[src/rtl/lut_neuron_loader_pkg.sv]
`default_nettype none
// +----------------------------------------------------------------------------+
// | Module      : lut_neuron_pkg                                               |
// | Description : Shared types and sizing for the runtime-loadable LUT neuron  |
// |               block: FSM state enum, default geometry, counter width.      |
// | Revision    : 1.0 - initial release                                        |
// +----------------------------------------------------------------------------+
package lut_neuron_pkg;

  localparam int FAN_IN_DEF      = 6;
  localparam int OUT_BITS_DEF    = 1;
  localparam int NUM_NEURONS_DEF = 4;

  localparam int DEPTH = 2 ** FAN_IN_DEF;
  localparam int TOTAL = NUM_NEURONS_DEF * DEPTH;
  localparam int CNT_W = $clog2(TOTAL);

  typedef enum logic [1:0] {
    EMPTY = 2'd0,
    LOAD  = 2'd1,
    READY = 2'd2
  } state_e;

  // Entry counter width for an arbitrary geometry; never below 1 bit.
  function automatic int cnt_width(input int fan_in, input int neurons);
    int total;
    total = neurons * (2 ** fan_in);
    return (total > 1) ? $clog2(total) : 1;
  endfunction

endpackage
`default_nettype wire

[src/rtl/lut_neuron_loader_if.sv]
`default_nettype none
// +----------------------------------------------------------------------------+
// | Module      : lut_neuron_loader_if                                         |
// | Description : Config stream and lookup bus of the LUT neuron loader.       |
// |               master = host/datapath side, slave = loader block.           |
// | Revision    : 1.0 - initial release                                        |
// +----------------------------------------------------------------------------+
interface lut_neuron_loader_if #(
  parameter int FAN_IN      = 6,
  parameter int OUT_BITS    = 1,
  parameter int NUM_NEURONS = 4
);

  logic                            cfg_start;
  logic                            cfg_valid;
  logic                            cfg_ready;
  logic [OUT_BITS-1:0]             cfg_data;
  logic                            cfg_last;
  logic                            loaded;
  logic                            cfg_err;
  logic                            in_valid;
  logic [NUM_NEURONS*FAN_IN-1:0]   in_addr;
  logic                            out_valid;
  logic [NUM_NEURONS*OUT_BITS-1:0] out_data;

  modport master (
    output cfg_start, cfg_valid, cfg_data, cfg_last, in_valid, in_addr,
    input  cfg_ready, loaded, cfg_err, out_valid, out_data
  );

  modport slave (
    input  cfg_start, cfg_valid, cfg_data, cfg_last, in_valid, in_addr,
    output cfg_ready, loaded, cfg_err, out_valid, out_data
  );

endinterface
`default_nettype wire

[src/rtl/lut_neuron_loader_ram.sv]
`default_nettype none
// +----------------------------------------------------------------------------+
// | Module      : lut_neuron_ram                                               |
// | Description : One neuron truth table: 2**ADDR_W x DATA_W distributed RAM,  |
// |               synchronous write, asynchronous read, no reset.              |
// | Revision    : 1.0 - initial release                                        |
// +----------------------------------------------------------------------------+
module lut_neuron_ram #(
  parameter int ADDR_W = 6,
  parameter int DATA_W = 1
) (
  input  logic              clk,
  input  logic              we,
  input  logic [ADDR_W-1:0] waddr,
  input  logic [DATA_W-1:0] wdata,
  input  logic [ADDR_W-1:0] raddr,
  output logic [DATA_W-1:0] rdata
);

  (* ram_style = "distributed" *) logic [DATA_W-1:0] mem_q [2**ADDR_W];

  // Table entry write; contents are only meaningful after a complete load.
  always_ff @(posedge clk) begin
    if (we) begin
      mem_q[waddr] <= wdata;
    end
  end

  assign rdata = mem_q[raddr];

endmodule
`default_nettype wire

[src/rtl/lut_neuron_loader.sv]
`default_nettype none
// +----------------------------------------------------------------------------+
// | Module      : lut_neuron_loader                                            |
// | Description : Streams a truth table into per-neuron RAMs, then serves      |
// |               registered lookups (M0 in -> M1 out one cycle later).        |
// | Revision    : 1.0 - initial release                                        |
// +----------------------------------------------------------------------------+
module lut_neuron_loader
  import lut_neuron_pkg::*;
#(
  parameter int FAN_IN      = FAN_IN_DEF,
  parameter int OUT_BITS    = OUT_BITS_DEF,
  parameter int NUM_NEURONS = NUM_NEURONS_DEF
) (
  input  logic                clk,
  input  logic                rst_n,
  lut_neuron_loader_if.slave  bus
);

  localparam int TBL_DEPTH = 2 ** FAN_IN;
  localparam int TBL_TOTAL = NUM_NEURONS * TBL_DEPTH;
  localparam int TBL_CNT_W = cnt_width(FAN_IN, NUM_NEURONS);
  localparam int DW        = NUM_NEURONS * OUT_BITS;

  state_e                 state_q, state_d;
  logic [TBL_CNT_W-1:0]   cnt_q, cnt_d;
  logic                   loaded_q, loaded_d;
  logic                   cfg_err_q, cfg_err_d;
  logic                   out_valid_q, out_valid_d;
  logic [DW-1:0]          out_data_q, out_data_d;

  logic                   w_cfg_ready;
  logic                   w_accept;
  logic                   w_last_entry;
  logic [DW-1:0]          w_rd_data;

  // A restart request takes priority over any entry offered in the same cycle.
  assign w_cfg_ready  = (state_q == LOAD) && !bus.cfg_start;
  assign w_accept     = bus.cfg_valid && w_cfg_ready;
  assign w_last_entry = (cnt_q == TBL_CNT_W'(TBL_TOTAL - 1));

  // Counter upper bits select the neuron, lower FAN_IN bits the table address.
  for (genvar n = 0; n < NUM_NEURONS; n++) begin : g_neuron
    logic w_we;
    assign w_we = w_accept && ((cnt_q >> FAN_IN) == TBL_CNT_W'(n));

    lut_neuron_ram #(
      .ADDR_W (FAN_IN),
      .DATA_W (OUT_BITS)
    ) u_ram (
      .clk   (clk),
      .we    (w_we),
      .waddr (cnt_q[FAN_IN-1:0]),
      .wdata (bus.cfg_data),
      .raddr (bus.in_addr[n*FAN_IN +: FAN_IN]),
      .rdata (w_rd_data[n*OUT_BITS +: OUT_BITS])
    );
  end

  // Next-state: load sequencing, cfg_last position check, and lookup capture.
  always_comb begin
    state_d     = state_q;
    cnt_d       = cnt_q;
    loaded_d    = loaded_q;
    cfg_err_d   = cfg_err_q;
    out_valid_d = 1'b0;
    out_data_d  = out_data_q;

    // Lookups read the table as it stands this cycle, so a reload request
    // arriving together with a lookup still returns the old contents.
    if (state_q == READY && bus.in_valid) begin
      out_valid_d = 1'b1;
      out_data_d  = w_rd_data;
    end

    if (bus.cfg_start) begin
      state_d   = LOAD;
      cnt_d     = '0;
      loaded_d  = 1'b0;
      cfg_err_d = 1'b0;
    end else if (w_accept) begin
      if (w_last_entry && bus.cfg_last) begin
        state_d  = READY;
        loaded_d = 1'b1;
      end else if (w_last_entry || bus.cfg_last) begin
        // Misplaced or missing end marker: the table is incomplete.
        state_d   = EMPTY;
        cfg_err_d = 1'b1;
        cnt_d     = '0;
      end else begin
        cnt_d = cnt_q + TBL_CNT_W'(1);
      end
    end
  end

  // State and output registers; asynchronous reset forces a full reload.
  always_ff @(posedge clk or negedge rst_n) begin
    if (!rst_n) begin
      state_q     <= EMPTY;
      cnt_q       <= '0;
      loaded_q    <= 1'b0;
      cfg_err_q   <= 1'b0;
      out_valid_q <= 1'b0;
      out_data_q  <= '0;
    end else begin
      state_q     <= state_d;
      cnt_q       <= cnt_d;
      loaded_q    <= loaded_d;
      cfg_err_q   <= cfg_err_d;
      out_valid_q <= out_valid_d;
      out_data_q  <= out_data_d;
    end
  end

  assign bus.cfg_ready = w_cfg_ready;
  assign bus.loaded    = loaded_q;
  assign bus.cfg_err   = cfg_err_q;
  assign bus.out_valid = out_valid_q;
  assign bus.out_data  = out_data_q;

endmodule
`default_nettype wire
[src/flat_wrapper.sv]
// flat-port wrapper written by rule: the top's interface ports become plain ports
module lut_neuron_loader_flat import lut_neuron_pkg::*;
#(
  parameter int FAN_IN      = FAN_IN_DEF,
  parameter int OUT_BITS    = OUT_BITS_DEF,
  parameter int NUM_NEURONS = NUM_NEURONS_DEF
)
  (clk, rst_n, bus_cfg_start, bus_cfg_valid, bus_cfg_data, bus_cfg_last, bus_in_valid, bus_in_addr, bus_cfg_ready, bus_loaded, bus_cfg_err, bus_out_valid, bus_out_data);
  lut_neuron_loader_if #(.FAN_IN(FAN_IN), .OUT_BITS(OUT_BITS), .NUM_NEURONS(NUM_NEURONS)) bus_i ();
  input  logic clk;
  input  logic rst_n;
  input wire logic [$bits(bus_i.cfg_start)-1:0] bus_cfg_start;
  input wire logic [$bits(bus_i.cfg_valid)-1:0] bus_cfg_valid;
  input wire logic [$bits(bus_i.cfg_data)-1:0] bus_cfg_data;
  input wire logic [$bits(bus_i.cfg_last)-1:0] bus_cfg_last;
  input wire logic [$bits(bus_i.in_valid)-1:0] bus_in_valid;
  input wire logic [$bits(bus_i.in_addr)-1:0] bus_in_addr;
  output wire logic [$bits(bus_i.cfg_ready)-1:0] bus_cfg_ready;
  output wire logic [$bits(bus_i.loaded)-1:0] bus_loaded;
  output wire logic [$bits(bus_i.cfg_err)-1:0] bus_cfg_err;
  output wire logic [$bits(bus_i.out_valid)-1:0] bus_out_valid;
  output wire logic [$bits(bus_i.out_data)-1:0] bus_out_data;
  assign bus_i.cfg_start = bus_cfg_start;
  assign bus_i.cfg_valid = bus_cfg_valid;
  assign bus_i.cfg_data = bus_cfg_data;
  assign bus_i.cfg_last = bus_cfg_last;
  assign bus_i.in_valid = bus_in_valid;
  assign bus_i.in_addr = bus_in_addr;
  assign bus_cfg_ready = bus_i.cfg_ready;
  assign bus_loaded = bus_i.loaded;
  assign bus_cfg_err = bus_i.cfg_err;
  assign bus_out_valid = bus_i.out_valid;
  assign bus_out_data = bus_i.out_data;
  lut_neuron_loader #(.FAN_IN(FAN_IN), .OUT_BITS(OUT_BITS), .NUM_NEURONS(NUM_NEURONS)) u_core (.clk(clk), .rst_n(rst_n), .bus(bus_i));
endmodule
[config.mk]
export PLATFORM = ihp-sg13g2
export DESIGN_NAME = lut_neuron_loader_flat
export DESIGN_NICKNAME = d
export VERILOG_FILES = /design/src/rtl/lut_neuron_loader_pkg.sv /design/src/rtl/lut_neuron_loader_if.sv /design/src/rtl/lut_neuron_loader_ram.sv /design/src/rtl/lut_neuron_loader.sv /design/src/flat_wrapper.sv
export SDC_FILE = /design/constraint.sdc
export NUM_CORES = 1
export LEC_CHECK = 0
export BUFFER_PORTS_ARGS = -buffer_cell sg13g2_buf_2
export CELL_PAD_IN_SITES_DETAIL_PLACEMENT = 0
export CELL_PAD_IN_SITES_GLOBAL_PLACEMENT = 2
export CORE_ASPECT_RATIO = 1.5
export CORE_MARGIN = 20
export CORE_UTILIZATION = 47
export CTS_BUF_LIST = sg13g2_buf_4 sg13g2_buf_8
export DETAILED_ROUTE_END_ITERATION = 16
export PLACE_DENSITY_LB_ADDON = 0.1
export SYNTH_ARGS = -nofsm -noshare
export SYNTH_HDL_FRONTEND = slang
export SYNTH_SLANG_ARGS = --single-unit
export TNS_END_PERCENT = 100
[constraint.sdc]
create_clock -name clk -period 1.35 [get_ports clk]
set_input_delay 0 -clock clk [delete_from_list [all_inputs] [get_ports clk]]
set_output_delay 0 -clock clk [all_outputs]
set_load 0.03 [all_outputs]
# Word level (Yosys, flattened, before mapping)
# Memory sizes are Yosys's and may differ from the RTL's. A register that Yosys moved wholly into a read port is not among the register bits.
# Cells that the tools add are included.
# Widths: inputs -> output; s select.
totals:
  ram_bits: 256
  memories: 4
  regBits: 13
classes:
  n_addsub: 1
  eq_ne: 7
  reduce_logical: 23
  n_mux: 24
mem_list:
  columns: ["memory", "words", "width", "rd", "rd_clocked_by_memory_dff", "wr", "line", "rtl"]
  rows:
  - ["u_core.g_neuron[0].u_ram.mem_q", 64, 1, 1, 1, 1, "lut_neuron_loader_ram.sv:20", "(* ram_style = \"distributed\" *) logic [DATA_W-1:0] mem_q [2**ADDR_W];"]
  - ["u_core.g_neuron[1].u_ram.mem_q", 64, 1, 1, 1, 1, "lut_neuron_loader_ram.sv:20", null]
  - ["u_core.g_neuron[2].u_ram.mem_q", 64, 1, 1, 1, 1, "lut_neuron_loader_ram.sv:20", null]
  - ["u_core.g_neuron[3].u_ram.mem_q", 64, 1, 1, 1, 1, "lut_neuron_loader_ram.sv:20", null]
ops:
  columns: ["op", "n"]
  rows:
  - ["$mux 8", 4]
  - ["$mux 1", 16]
  - ["$add 8x1->8 const B", 1]
  - ["$eq 8x8->1 const B", 1]
  - ["$logic_and 1x1->1", 8]
  - ["$logic_not 8->1", 1]
  - ["$mux 2", 4]
  - ["$eq 2x2->1 const B", 3]
  - ["$reduce_and 2->1", 3]
  - ["$reduce_bool 2->1", 3]
  - ["$logic_not 1->1", 5]
  - ["$eq 2x1->1 const B", 2]
  - ["$reduce_and 3->1", 1]
  - ["$reduce_bool 3->1", 1]
  - ["$ne 2x2->1 const B", 1]
  - ["$logic_or 1x1->1", 1]

# Depth between registers and ports, before layout
# Gate-level depths: netlist (run 1).
logic_depth:
  word_depth: 6
  depth_mapped: 9
  ltp_nobuf: 7

# By module
# Synthesis (run 1) repeated with hierarchy kept, for this count alone.
unflattened:
  cells_unflattened: 1201
  area_unflattened_um2: 26357.3
modules_own_cells:
  columns: ["module", "instances", "seq_area_each_um2", "area_each_um2", "cells_each"]
  rows:
  - ["lut_neuron_ram", 4, 3135.3, 6156.1, 273]
  - ["lut_neuron_loader", 1, 832.8, 1732.7, 109]

# Least setup slack after synthesis (run 1)
# OpenSTA, ideal clock, no wires.
synth_timing:
  path_kind: "reg-to-reg"
  from: "register u_core.cnt_q[4]"
  to: "register u_core.cnt_q[5]"
  path_buffers: 3
  arrival_ps: 1068
  stages_incl_launch_ff: 10
  path_slack_ps: 154
  t_required_ps: 1222
  path_cell_list: "dfrbpq_1 > buf_8 > nand3_1 > buf_4 > nor2_2 > nand3_1 > o21ai_1 > buf_2 > a22oi_1 > o21ai_1"
synth_between:
  elab_chain_cells: 6
synth_rtl:
  columns: ["item", "line", "rtl"]
  rows:
  - ["from (decl)", "lut_neuron_loader.sv:26", "logic [TBL_CNT_W-1:0] cnt_q, cnt_d;"]
  - ["from (signal assigned)", "lut_neuron_loader.sv:107", "cnt_q <= cnt_d;"]
  - ["branches (longest 6 deep; another with $add 8x1->8)", null, null]
# Several ways; the timed one is not identified. The select of a mux whose other input is x is not followed.
# A chain may end at the register's enable or synchronous reset.

# Worst setup path in the final report (run 1)
layout_timing:
  from: "input bus_cfg_start"
  to: "memory u_core.g_neuron[2].u_ram.mem_q[12]"
layout_between:
  elab_chain_cells: 6
layout_rtl:
  columns: ["item", "line", "rtl"]
  rows:
  - ["from (decl)", "flat_wrapper.sv:12", "input wire logic [$bits(bus_i.cfg_start)-1:0] bus_cfg_start;"]
  - ["$logic_not 1->1", "lut_neuron_loader.sv:38", "assign w_cfg_ready = (state_q == LOAD) && !bus.cfg_start;"]
  - ["$logic_and 1x1->1", "lut_neuron_loader.sv:38", null]
  - ["$logic_and 1x1->1", "lut_neuron_loader.sv:39", "assign w_accept = bus.cfg_valid && w_cfg_ready;"]
  - ["$logic_and 1x1->1", "lut_neuron_loader.sv:45", "assign w_we = w_accept && ((cnt_q >> FAN_IN) == TBL_CNT_W'(n));"]
  - ["$mux 1", "lut_neuron_loader_ram.sv:24", "if (we) begin"]
  - ["$mux 1 (not written as such)", "lut_neuron_loader_ram.sv:25", "mem_q[waddr] <= wdata;"]
  - ["to (decl)", "lut_neuron_loader_ram.sv:20", null]
# Every way passes these cells.

==> PnR_summary.wiki, run 1 <==
{| class="wikitable"
! Metric !! Value
|-
| Launching element type of the critical path || input port
|-
| Buffer type at the clock tree root || buf_8
|-
| Syn Std Cell Area || 0.0255 mm2
|-
| Maximum clock insertion buffer count || 3
|-
| Vias/cell || 5.72
|-
| FMAX || 768 MHz
|-
| Length of the first detailed-routing pass in iterations || 5
|-
| FF-to-FF End || u_core.g_neuron[2].u_ram.mem_q[12]
|-
| WL Metal2 || 32300 um
|-
| Final period util || 0.964
|-
| Fraction of the mapped netlist area in compound gates || 0.0142
|-
| # rows || 74
|-
| Cell repeated most along the worst path || buf_4
|-
| P_leak || 1560 nW
|-
| Element type at the critical path end || flop
|-
| Worst R2R Start || u_core.state_q[0]
|-
| Gr usage total || 0.0944
|-
| Min-Delay Endpoint || u_core.bus.out_data[0]
|-
| Worst hold path depth || 4
|-
| Run status || completed
|-
| Yosys warns || 1
|-
| Number of max-fanout violations in the final report || 0
|-
| Flops & latches, synth || 273
|-
| Proportion of synthesized area in mux cells || 0.296
|-
| Synthesized area per cell || 21.4 um2
|-
| Data required time of the worst path || 1.52 ns
|-
| Post-layout worst setup margin || 0.0480 ns
|-
| Pre-CTS setup slack || -0.197 ns
|-
| Worst slack on hold paths || 0.0274 ns
|-
| GP Congestion || 0.484
|-
| Cell-by-cell listing of the critical path || dlygate4sd3_1 > buf_2 > inv_1 > nand4_1 > buf_4 > nor3_2 > buf_8 > buf_8 > buf_4 > buf_4 > nand2_1 > mux2_1
|-
| TritonCTS clock tree || done
|-
| Number of buffers inserted during clock tree synthesis || 44
|-
| Fraction of final layout cells with drive strength greater than 1 || 0.114
|-
| Cell family contributing the most delay on the critical path || buffers and inverters
|-
| Via count of the first global-routing pass || 9986
|-
| Overall die height || 325 um
|-
| Final non-filler cell area || 0.0308 mm2
|-
| Die footprint || 0.0750 mm2
|-
| Transition time of the tightest slew-check pin || 0.368 ns
|-
| Global route overflow || 0
|-
| Area grow syn2layout || 20.5%
|-
| Delay of the slowest cell on the worst path || 0.36 ns
|-
| Port-buffer cells || 38
|-
| Maximum number of pins on one net before global-route repair || 9
|-
| Initial drt markers || 420
|-
| Horiz. Die Dim || 230 um
|-
| Tapcell Cnt || 0
|-
| Setup-failing EPs final || 0
|-
| Antenna violations before repair || 0
|-
| Relative slew slack || 0.853
|-
| Initial core utilization || 0.480
|-
| Share of the core filled with cells || 0.579
|-
| TritonCTS Sinks || 273
|-
| Later-pin clock latency in the skew report || 0.29 ns
|-
| Worst Hold Launch || bus_in_addr[3]
|-
| Final nets || 1727
|-
| Via Count || 9724
|-
| Share of synthesized area occupied by flip-flops and latches || 0.524
|-
| Worst Path Max Fanout || 8
|-
| Min Clock Period, post-route || 1.30 ns
|-
| Final TNS setup || 0 ns
|-
| Count of unresolved DRC violations after routing || 0
|-
| Global-route wire length before repair || 78300 um
|-
| Antenna violation net count after detailed routing || 0
|-
| Final hold violation count || 0
|-
| Drt wl/cell || 31.6 um
|-
| Simple-gate portion of the synthesized area || 0.127
|-
| DPL Wire Length || 43600 um
|-
| Largest family of logic cells by synthesized area || multiplexers
|-
| Worst clock skew on the final layout || 0.00720 ns
|-
| VDD IR max || 18400 uV
|-
| Aggregate routed wire length || 53700 um
|-
| Wire length on Metal4 || 1250 um
|-
| Number of library cell types mapped by synthesis || 28
|-
| Type of the most critical hold path || input port to flop
|-
| Clock input transition at the sequential cells of the worst setup and hold paths || 0.03 ns
|-
| Reg2reg setup slack || 0.07 ns
|-
| Number of antenna cells inserted || 0
|-
| Critical setup path kind || input port to flop
|-
| Reported max-cap violation count || 0
|-
| Xor and xnor area share after synthesis || 0.000568
|-
| Core area || 0.0532 mm2
|-
| Worst EP arrival || 1.48 ns
|-
| Total power per unit cell area || 538 mW/mm2
|-
| Final max-slew violation count || 0
|-
| Count of filler cells inserted in the layout || 2824
|-
| Standard cell with the maximum stage delay on the critical path || dlygate4sd3_1
|-
| Number of top-level pins || 39
|-
| Number of buffers and inverters on the critical path || 8
|-
| CTS HTree Levels || 3
|-
| Number of standard cells after synthesis || 1192
|-
| Metal3 routed WL || 20100 um
|-
| DP Area || 0.0293 mm2
|-
| R2R cell count || 9
|}
==> cells in the final DEF, fill, tap and decap left out, types with 7 or more instances in the layout <==
| cell type | n |
|---|---|
| mux2_1 | 264 |
| buf_8 | 76 |
| nor2_1 | 85 |
| nand2_1 | 263 |
| dlygate4sd3_1 | 11 |
| nor3_1 | 7 |
| buf_4 | 15 |
| inv_1 | 11 |
| o21ai_1 | 18 |
| buf_2 | 83 |
| nand2b_1 | 10 |
| nand3_1 | 11 |
| nor2b_1 | 13 |
| dfrbpq_1 | 268 |
| tiehi | 256 |
| buf_1 | 175 |
| a22oi_1 | 11 |
| mux4_1 | 73 |
==> tightest hold or removal path: cells and delay by family <==
family	cells	cell delay [ns]
compound gates	1	0.07
simple gates	1	0.05
buf+inv	2	0.13
==> flip-flops by register name (all words and copies together) (netlist names) <==
| name | count |
|---|---|
| u_core.bus.loaded | 1 |
| u_core.bus.cfg_err | 1 |
| u_core.g_neuron.u_ram.mem_q | 256 |
| u_core.cnt_q | 8 |
| u_core.bus.out_data | 4 |
| u_core.bus.out_valid | 1 |
| u_core.state_q | 2 |
==> synth_stat cells <==
cell type  number  area share
dfrbpq_1      273        0.52
nand2_1       265       0.075
mux2_1        264        0.19
nor2_1         89       0.025
mux4_1         73        0.11
buf_1          63       0.018
buf_2          40       0.014
o21ai_1        18      0.0064
nor2b_1        13      0.0046
inv_1          12      0.0026
a22oi_1        11      0.0047
nand2b_1       11      0.0039
nand3_1        11      0.0039
nor3_1          9      0.0032
a21oi_1         6      0.0021
nand4_1         6      0.0026
or2_1           6      0.0021
and2_1          5      0.0018
buf_4           3      0.0017
nand3b_1        3      0.0015
a21o_1          2     0.00099
buf_8           2      0.0018
nor4_1          2     0.00085
and3_1          1     0.00050
and4_1          1     0.00057
nor2_2          1     0.00043
tiehi           1     0.00028
xnor2_1         1     0.00057
==> kinds of logic after synthesis <==
logic type,Yosys count
AOI/OAI and AO/OA,37
muxes,337
DFF,273
and+or+nand+nor,423
buffers and inverters,120
other,1
xor gates and xnor gates,1
==> per-layer routing <==
metal,up-vias,part of all wire,GRT usage
Metal1,5195,-,-
Metal2,4383,0.60,0.258
Metal3,146,0.37,0.129
Metal4,0,0.023,0.00330
Metal5,-,0,0
==> area by class of cell <==
cell class | count | area [um2] | area share
Clock buffer | 49 | 1160 | 0.0376
Tie cell | 256 | 1860 | 0.0604
Inverter | 12 | 68.9 | 0.00224
Timing Repair Buffer | 311 | 3060 | 0.0994
Multi-Input combinational cell | 798 | 11200 | 0.365
Clock inverter | 2 | 23.6 | 0.000767
Sequential cell | 273 | 13400 | 0.435
==> through the flow <==
stage / power [W] / std cells
floorplan: 0.0116 / 1447
global placement: 0.0118 / 1634
detailed placement: 0.0118 / 1635
CTS: 0.0166 / 1696
global route: 0.0169 / 1701
finish: 0.0165 / 1701
==> where the power goes <==
part	total, W	internal, W	switching (W)
Sequential	0.0110	0.0110	0.0000100
Combinational	0.000746	0.000368	0.000378
Clock	0.00482	0.00269	0.00213
Total	0.0165	0.0140	0.00251
==> how the worst max path moves through the flow <==
stage,from,endpoint,slack [ns],cells after the start
2_1_floorplan,u_core.cnt_q[4],u_core.cnt_q[5],0.15,9
3_3_place_gp,u_core.state_q[1],u_core.g_neuron[2].u_ram.mem_q[34],-0.08,8
3_5_place_dp,u_core.state_q[1],u_core.g_neuron[2].u_ram.mem_q[12],-0.20,9
4_1_cts,u_core.state_q[1],u_core.g_neuron[2].u_ram.mem_q[12],-0.01,9
5_1_grt,u_core.state_q[1],u_core.g_neuron[2].u_ram.mem_q[12],-0.02,10
6_report,bus_cfg_start,u_core.g_neuron[2].u_ram.mem_q[12],0.05,12
==> repair_timing <==
item / 4_1_cts / 5_1_grt
pin swaps: 0 / 2
setup buffers: 0 / 4
endpoints found under the hold margin: 12 / 1
setup endpoints to repair: 75 / 148
hold buffers: 10 / 1
resized for setup: 4 / 21
Note: power is estimated with default switching activity, not from simulation.
==> run 2: changes to the inputs <==
- REMOVE_ABC_BUFFERS: unset -> 1
==> run 2 against run 1 <==
  * Non-clock buffer count decreased by 46
  * Combinational power increased by 10%
  * Sequential share of layout area increased by 0.21 points
  * Die area unchanged
  * Sequential power about the same
==> PnR_summary.wiki, run 2 (same netlist as run 1, synthesis figures left out) <==
{| class="wikitable"
! Metric !! Value
|-
| Core area || 0.0532 mm2 (unchanged)
|-
| Maximum number of pins on one net before global-route repair || 9 (unchanged)
|-
| Final nets || 1681 (-2.7%)
|-
| Initial core utilization || 0.480 (unchanged)
|-
| Transition time of the tightest slew-check pin || 0.315 ns (-0.0529 ns)
|-
| Antenna violations before repair || 0 (unchanged)
|-
| Final hold violation count || 0 (unchanged)
|-
| Port-buffer cells || 38 (unchanged)
|-
| DPL Wire Length || 42100 um (-3.4%)
|-
| Leading cell type in the layout, fill and taps excluded || dfrbpq_1
|-
| Gr usage total || 0.0981 (+0.00365)
|-
| Run status || completed
|-
| Horiz. Die Dim || 230 um (unchanged)
|-
| Worst EP arrival || 1.45 ns (-0.03 ns)
|-
| Worst Hold Launch || bus_in_addr[3]
|-
| TritonCTS clock tree || done
|-
| Global route overflow || 0 (unchanged)
|-
| Fraction of final layout cells with drive strength greater than 1 || 0.128 (+0.0140)
|-
| Later-pin clock latency in the skew report || 0.30 ns (about the same)
|-
| P_leak || 1570 nW (+0.62%)
|-
| Critical setup path kind || flop to flop
|-
| Drt wl/cell || 33.5 um (+6.2%)
|-
| Clock input transition at the sequential cells of the worst setup and hold paths || 0.03 ns (about the same)
|-
| Maximum clock insertion buffer count || 3 (unchanged)
|-
| Max reg flops || 256 (unchanged)
|-
| Area grow syn2layout || 19.8%
|-
| Number of antenna cells inserted || 0 (unchanged)
|-
| Aggregate routed wire length || 55500 um (+3.3%)
|-
| Power after layout || 0.0167 W (+0.73%)
|-
| Via Count || 9646 (-0.80%)
|-
| GP Congestion || 0.481 (-0.70%)
|-
| R2R cell count || 10 (+1)
|-
| Number of top-level pins || 39 (unchanged)
|-
| Total power per unit cell area || 544 mW/mm2 (+1.3%)
|-
| Setup-failing EPs final || 0 (unchanged)
|-
| Die footprint || 0.0750 mm2 (unchanged)
|-
| Initial drt markers || 448 (+6.7%)
|-
| Worst R2R Start || u_core.state_q[1]
|-
| Min Clock Period, post-route || 1.28 ns (-0.0216 ns)
|-
| Vias/cell || 5.83 (+2.0%)
|-
| Antenna violation net count after detailed routing || 0 (unchanged)
|-
| # rows || 74 (unchanged)
|-
| Most frequent cells in the layout || dfrbpq_1 (272), mux2_1 (264), nand2_1 (256), tiehi (256), buf_1 (115)
|-
| Min-Delay Endpoint || u_core.bus.out_data[0]
|-
| Reported max-cap violation count || 0 (unchanged)
|-
| CTS HTree Levels || 3 (unchanged)
|-
| FMAX || 781 MHz (+1.7%)
|-
| Length of the first detailed-routing pass in iterations || 4 (-1)
|-
| Via count of the first global-routing pass || 10200 (+2.4%)
|-
| Worst slack on hold paths || 0.0442 ns (+0.0168 ns)
|-
| Highest routing layer actually used || Metal4
|-
| Element type at the critical path end || flop
|-
| Buffer type at the clock tree root || buf_8
|-
| FF-to-FF End || u_core.g_neuron[2].u_ram.mem_q[45]
|-
| Type of the most critical hold path || input port to flop
|-
| VDD IR max || 9010 uV (-51%)
|-
| Worst Path Max Fanout || 8 (unchanged)
|-
| Final max-slew violation count || 0 (unchanged)
|-
| Share of the core filled with cells || 0.576 (-0.00314)
|-
| Wire length on Metal4 || 2290 um (+84%)
|-
| Reg2reg setup slack || 0.07 ns (about the same)
|-
| Launching element type of the critical path || flop
|-
| Tapcell Cnt || 0 (unchanged)
|-
| Overall die height || 325 um (unchanged)
|-
| Worst clock skew on the final layout || 0.00996 ns (+0.00275 ns)
|-
| Relative slew slack || 0.874 (+0.0211)
|-
| TritonCTS Sinks || 273 (unchanged)
|-
| Data required time of the worst path || 1.52 ns (about the same)
|-
| Worst hold path depth || 4 (unchanged)
|-
| Number of buffers inserted during clock tree synthesis || 44 (unchanged)
|-
| Final period util || 0.948 (-0.0160)
|-
| Number of max-fanout violations in the final report || 0 (unchanged)
|-
| Register with the highest flop count || u_core.g_neuron.u_ram.mem_q
|-
| Metal3 routed WL || 23700 um (+18%)
|-
| WL Metal2 || 29400 um (-9.0%)
|-
| Count of unresolved DRC violations after routing || 0 (unchanged)
|-
| Global-route wire length before repair || 80800 um (+3.2%)
|}
[run 2: layer usage]
| metal | vias to the layer above | global-route usage |
|---|---|---|
| Metal5 | - | 0 |
| Metal4 | 0 | 0.00136 |
| Metal3 | 143 | 0.152 |
| Metal2 | 4418 | 0.247 |
| Metal1 | 5085 | - |
[run 2: metrics by stage]
step / instances / TNS, ns / area, um2 / setup WS (ns)
2_1_floorplan: 1339 / -238.75 / 26500 / -1.69
5_1_grt: 1655 / -0.0232 / 30600 / -0.00953
6_report: 1655 / 0 / 30600 / 0.0696
4_1_cts: 1650 / 0 / 30400 / 0.00702
3_3_place_gp: 1585 / -3.54 / 29000 / -0.154
3_5_place_dp: 1586 / -4.79 / 29000 / -0.178
[run 2: final cells by class]
type | instances | area, um2
sequential | 273 | 13400
clock buffer | 49 | 1160
tie | 256 | 1860
timing repair buffer | 265 | 2860
inverter | 12 | 67.1
multi-input combinational | 798 | 11300
clock inverter | 2 | 23.6
fill | 2829 | 22600
[run 2: what timing repair did]
item,4_1_cts,5_1_grt
setup endpoints to repair,99,155
hold buffers,12,0
pin swaps,1,6
gates resized for setup,1,39
gates cloned,0,0
setup buffers,1,5
hold endpoints to repair,17,0
[run 2: worst max-delay path by stage]
stage                      startpoint                                 end  slack [ns]  cells after the start
CTS                 u_core.state_q[1]  u_core.g_neuron[2].u_ram.mem_q[31]       0.007                      8
floorplan           u_core.state_q[1]   u_core.g_neuron[0].u_ram.mem_q[0]       -1.69                      5
finish              u_core.state_q[1]  u_core.g_neuron[2].u_ram.mem_q[45]        0.07                     10
global route        u_core.state_q[1]  u_core.g_neuron[2].u_ram.mem_q[46]       -0.01                     10
global placement    u_core.state_q[1]  u_core.g_neuron[2].u_ram.mem_q[31]       -0.15                      7
detailed placement  u_core.state_q[1]  u_core.g_neuron[2].u_ram.mem_q[31]       -0.18                      7
[run 2: report_power, final]
part | internal (W) | total, W | switching (W)
registers | 0.0110 | 0.0110 | 0.0000122
clock network | 0.00269 | 0.00486 | 0.00217
logic | 0.000399 | 0.000822 | 0.000423
total | 0.0141 | 0.0167 | 0.00261
[run 2: critical path: stages (launching register included)]
cell      delay, ns
dfrbpq_2       0.19
inv_2          0.04
nand4_1        0.12
buf_4          0.12
nor3_2         0.11
buf_2          0.12
buf_8          0.08
buf_8          0.08
buf_8          0.08
nand2_1        0.06
mux2_1         0.15
==> run 3: changes to the inputs <==
- ABC_AREA: unset -> 1
- CAP_MARGIN: unset -> 0
- CORE_UTILIZATION: 47 -> 41
- SKIP_CTS_REPAIR_TIMING: unset -> 1
==> run 3 against run 2 <==
  * Fmax shrank 2.3%
  * Critical path type unchanged
  * Final cell count grew 49%
  * Sequential cell count is the same
  * Total power grew 1.5%
  * Hold slack lost 0.019 ns
  * Clock-buffer cell count is the same
  * Largest power group unchanged
  * Register-to-register slack lost 0.03 ns
  * Die area grew 16%
  * Synthesized area grew 3.8%
  * Wire length grew 17%
  * Worst setup slack lost 0.030 ns
  * Clock skew shrank 0.0031 ns
==> PnR_summary.wiki, run 3 <==
{| class="wikitable"
! Metric !! Value
|-
| Number of max-fanout violations in the final report || 0 (unchanged)
|-
| Clk network pwr share || 0.289 (-0.003)
|-
| Count of unresolved DRC violations after routing || 0 (unchanged)
|-
| Number of antenna cells inserted || 0 (unchanged)
|-
| Area grow syn2layout || 21.3%
|-
| Reported max-cap violation count || 0 (unchanged)
|-
| Total power per unit cell area || 526 mW/mm2 (-3.4%)
|-
| Fraction of power consumed by sequential logic || 0.652 (-0.007)
|-
| Horiz. Die Dim || 248 um (+7.5%)
|-
| GP Congestion || 0.489 (+1.8%)
|-
| Run status || completed
|-
| Final max-slew violation count || 0 (unchanged)
|-
| Fraction of final layout cells with drive strength greater than 1 || 0.102 (-0.0264)
|-
| Flops & latches, synth || 273 (unchanged)
|-
| Leading cell type by number of instances after synthesis || nand2_1
|-
| Number of buffers and inverters on the critical path || 3 (-3)
|-
| WL Metal2 || 34900 um (+19%)
|-
| R2R cell count || 8 (-2)
|-
| Gr usage total || 0.0988 (+0.000708)
|-
| Yosys warns || 1 (unchanged)
|-
| Area used by multi-input combinational logic || 0.0116 mm2 (+2.9%)
|-
| Worst EP arrival || 1.49 ns (+0.04 ns)
|-
| Cell types with the largest area share after synthesis || dfrbpq_1 (50%), nand2_1 (19%), o21ai_1 (9.6%), nand3_1 (6.2%), nor2_1 (2.5%)
|-
| Initial drt markers || 701 (+56%)
|-
| Count of filler cells inserted in the layout || 3869 (+37%)
|-
| Critical setup path kind || flop to flop
|-
| Standard cell with the maximum stage delay on the critical path || dfrbpq_1
|-
| Later-pin clock latency in the skew report || 0.31 ns (about the same)
|-
| Leading cell type in the layout, fill and taps excluded || nand2_1
|-
| Wire length on Metal4 || 2240 um (-2.5%)
|-
| Transition time of the tightest slew-check pin || 0.318 ns (+0.00233 ns)
|-
| Number of buffers inserted during clock tree synthesis || 44 (unchanged)
|-
| Initial core utilization || 0.418 (-0.0627)
|-
| Most frequent cells after synthesis || nand2_1 (712), o21ai_1 (282), dfrbpq_1 (273)
|-
| Cell repeated most along the worst path || nor3_2
|-
| Synthesized area per cell || 13.8 um2 (-36%)
|-
| Worst R2R Start || u_core.state_q[0]
|-
| Data required time of the worst path || 1.53 ns (about the same)
|-
| Combinational share of power || 0.059 (+0.010)
|-
| Via Count || 13800 (+43%)
|-
| FF-to-FF End || u_core.g_neuron[0].u_ram.mem_q[26]
|-
| Cell-by-cell listing of the critical path || inv_2 > nor3_2 > nand2_2 > nor3_2 > buf_8 > buf_1 > nand2_1 > o21ai_1
|-
| Worst clock skew on the final layout || 0.00684 ns (-0.00311 ns)
|-
| VDD IR max || 25000 uV (+180%)
|-
| Unrepaired setup endpoints after global routing || yes
|-
| DPL Wire Length || 52500 um (+25%)
|-
| Via count of the first global-routing pass || 13500 (+32%)
|-
| Buffer type at the clock tree root || buf_8
|-
| Most frequent cells in the layout || nand2_1 (703), o21ai_1 (282), dfrbpq_1 (272), tiehi (256), nand3_1 (180)
|-
| Overall die height || 351 um (+8.0%)
|-
| Worst Hold Launch || bus_in_addr[23]
|-
| Syn Std Cell Area || 0.0265 mm2 (+3.8%)
|-
| Antenna violation net count after detailed routing || 0 (unchanged)
|-
| Vias/cell || 5.60 (-4.0%)
|-
| TritonCTS clock tree || done
|-
| Post-layout worst setup margin || 0.0393 ns (-0.0303 ns)
|-
| Antenna violations before repair || 0 (unchanged)
|-
| Internal power component || 0.0140 W (-0.18%)
|-
| Relative slew slack || 0.873 (-0.000930)
|-
| Worst hold path depth || 5 (+1)
|-
| Clock input transition at the sequential cells of the worst setup and hold paths || 0.03 ns (about the same)
|-
| P_leak || 2070 nW (+32%)
|-
| Metal3 routed WL || 28000 um (+18%)
|-
| Launching element type of the critical path || flop
|-
| Max reg flops || 256 (unchanged)
|-
| Reg2reg setup slack || 0.04 ns (-0.03 ns)
|-
| Worst Path Max Fanout || 7 (-1)
|-
| Min-Delay Endpoint || u_core.bus.out_data[3]
|-
| Maximum clock insertion buffer count || 3 (unchanged)
|-
| Register with the highest flop count || u_core.g_neuron.u_ram.mem_q
|-
| Number of top-level pins || 39 (unchanged)
|-
| Sw frac || 0.171 (+0.0142)
|-
| Final period util || 0.971 (+0.0225)
|-
| Port-buffer cells || 38 (unchanged)
|-
| Length of the first detailed-routing pass in iterations || 4 (unchanged)
|-
| Global route overflow || 0 (unchanged)
|-
| Final nets || 2484 (+48%)
|-
| Tapcell Cnt || 0 (unchanged)
|-
| Pre-CTS setup slack || 0.0136 ns (+0.192 ns)
|-
| CTS HTree Levels || 3 (unchanged)
|-
| Aggregate routed wire length || 65100 um (+17%)
|-
| Final hold violation count || 0 (unchanged)
|-
| Element type at the critical path end || flop
|-
| Delay of the slowest cell on the worst path || 0.18 ns (about the same)
|-
| Switching Power || 0.00289 W (+11%)
|-
| Sequential Area || 0.0134 mm2 (unchanged)
|-
| Global-route wire length before repair || 96500 um (+19%)
|-
| Dominant synthesized flop cell || dfrbpq_1
|-
| Maximum number of pins on one net before global-route repair || 9 (unchanged)
|-
| TritonCTS Sinks || 273 (unchanged)
|-
| Number of library cell types mapped by synthesis || 23 (-18%)
|-
| Drt wl/cell || 26.5 um (-21%)
|-
| Cell family contributing the most delay on the critical path || simple AND/OR/NAND/NOR gates
|-
| DP Area || 0.0306 mm2 (+5.7%)
|-
| Number of standard cells after synthesis || 1925 (+61%)
|-
| Worst slack on hold paths || 0.0257 ns (-0.0186 ns)
|-
| FMAX || 763 MHz (-2.3%)
|-
| Share of synthesized area occupied by flip-flops and latches || 0.504 (-0.0193)
|-
| Core area || 0.0635 mm2 (+19%)
|-
| Final non-filler cell area || 0.0322 mm2 (+5.1%)
|-
| Type of the most critical hold path || input port to flop
|-
| Area share of the largest cell type after synthesis || 0.504 (-0.0193)
|-
| Setup-failing EPs final || 0 (unchanged)
|-
| # rows || 81 (+9.5%)
|-
| Top cell type by total area after synthesis || dfrbpq_1
|-
| Die footprint || 0.0870 mm2 (+16%)
|-
| Min Clock Period, post-route || 1.31 ns (+0.0303 ns)
|}
run 3: area by class of cell:
cell class	instances	area share
clock buffer	49	0.0359
clock inverter	2	0.000734
inverter	114	0.0200
multi-input combinational	1418	0.360
sequential	273	0.416
tie	256	0.0578
timing repair buffer	346	0.109
run 3: layer usage:
| layer | global-route usage | share of wire |
|---|---|---|
| Metal2 | 0.252 | 0.54 |
| Metal3 | 0.151 | 0.43 |
| Metal4 | 0.00342 | 0.034 |
| Metal5 | 0 | 0 |
run 3: worst min-delay path, delay by kind of cell:
kind,cells,cell delay [ns]
buf+inv,1,0.07
simple gates,4,0.23
run 3: cells by family after synthesis:
logic type | Yosys count | share of synthesized area
AND/OR/NAND/NOR | 1086 | 0.320
AO/OA/AOI/OAI | 332 | 0.114
flip-flops | 273 | 0.504
buffers and inverters | 233 | 0.0620
other | 1 | 0.000274
run 3: power by group through the flow:
| stage | combinational [W] | sequential (W) | clock, W |
|---|---|---|---|
| finish | 0.00100 | 0.0110 | 0.00489 |
| global route | 0.00111 | 0.0110 | 0.00527 |
| CTS | 0.000965 | 0.0110 | 0.00496 |
| detailed placement | 0.000963 | 0.0111 | 0 |
| global placement | 0.000959 | 0.0111 | 0 |
| floorplan | 0.000423 | 0.0111 | 0 |
run 3: stage by stage:
stage | std cells | setup TNS [ns] | util | power [W]
global placement | 2392 | 0 | 0.482 | 0.0121
finish | 2458 | 0 | 0.506 | 0.0169
global route | 2458 | -1.21 | 0.506 | 0.0174
floorplan | 2061 | -401.34 | - | 0.0116
CTS | 2443 | 0 | 0.501 | 0.0169
detailed placement | 2392 | 0 | 0.482 | 0.0121
run 3: worst max-delay path by stage:
stage / startpoint / endpoint / slack [ns] / cells past startpoint
finish: u_core.state_q[0] / u_core.g_neuron[0].u_ram.mem_q[26] / 0.04 / 8
CTS: u_core.state_q[0] / u_core.g_neuron[1].u_ram.mem_q[29] / 0.005 / 10
global placement: u_core.state_q[0] / u_core.g_neuron[1].u_ram.mem_q[29] / 0.03 / 10
global route: u_core.cnt_q[3] / u_core.g_neuron[2].u_ram.mem_q[36] / -0.07 / 8
floorplan: bus_cfg_data / u_core.g_neuron[1].u_ram.mem_q[63] / -1.66 / 2
detailed placement: u_core.state_q[0] / u_core.g_neuron[1].u_ram.mem_q[29] / 0.01 / 10
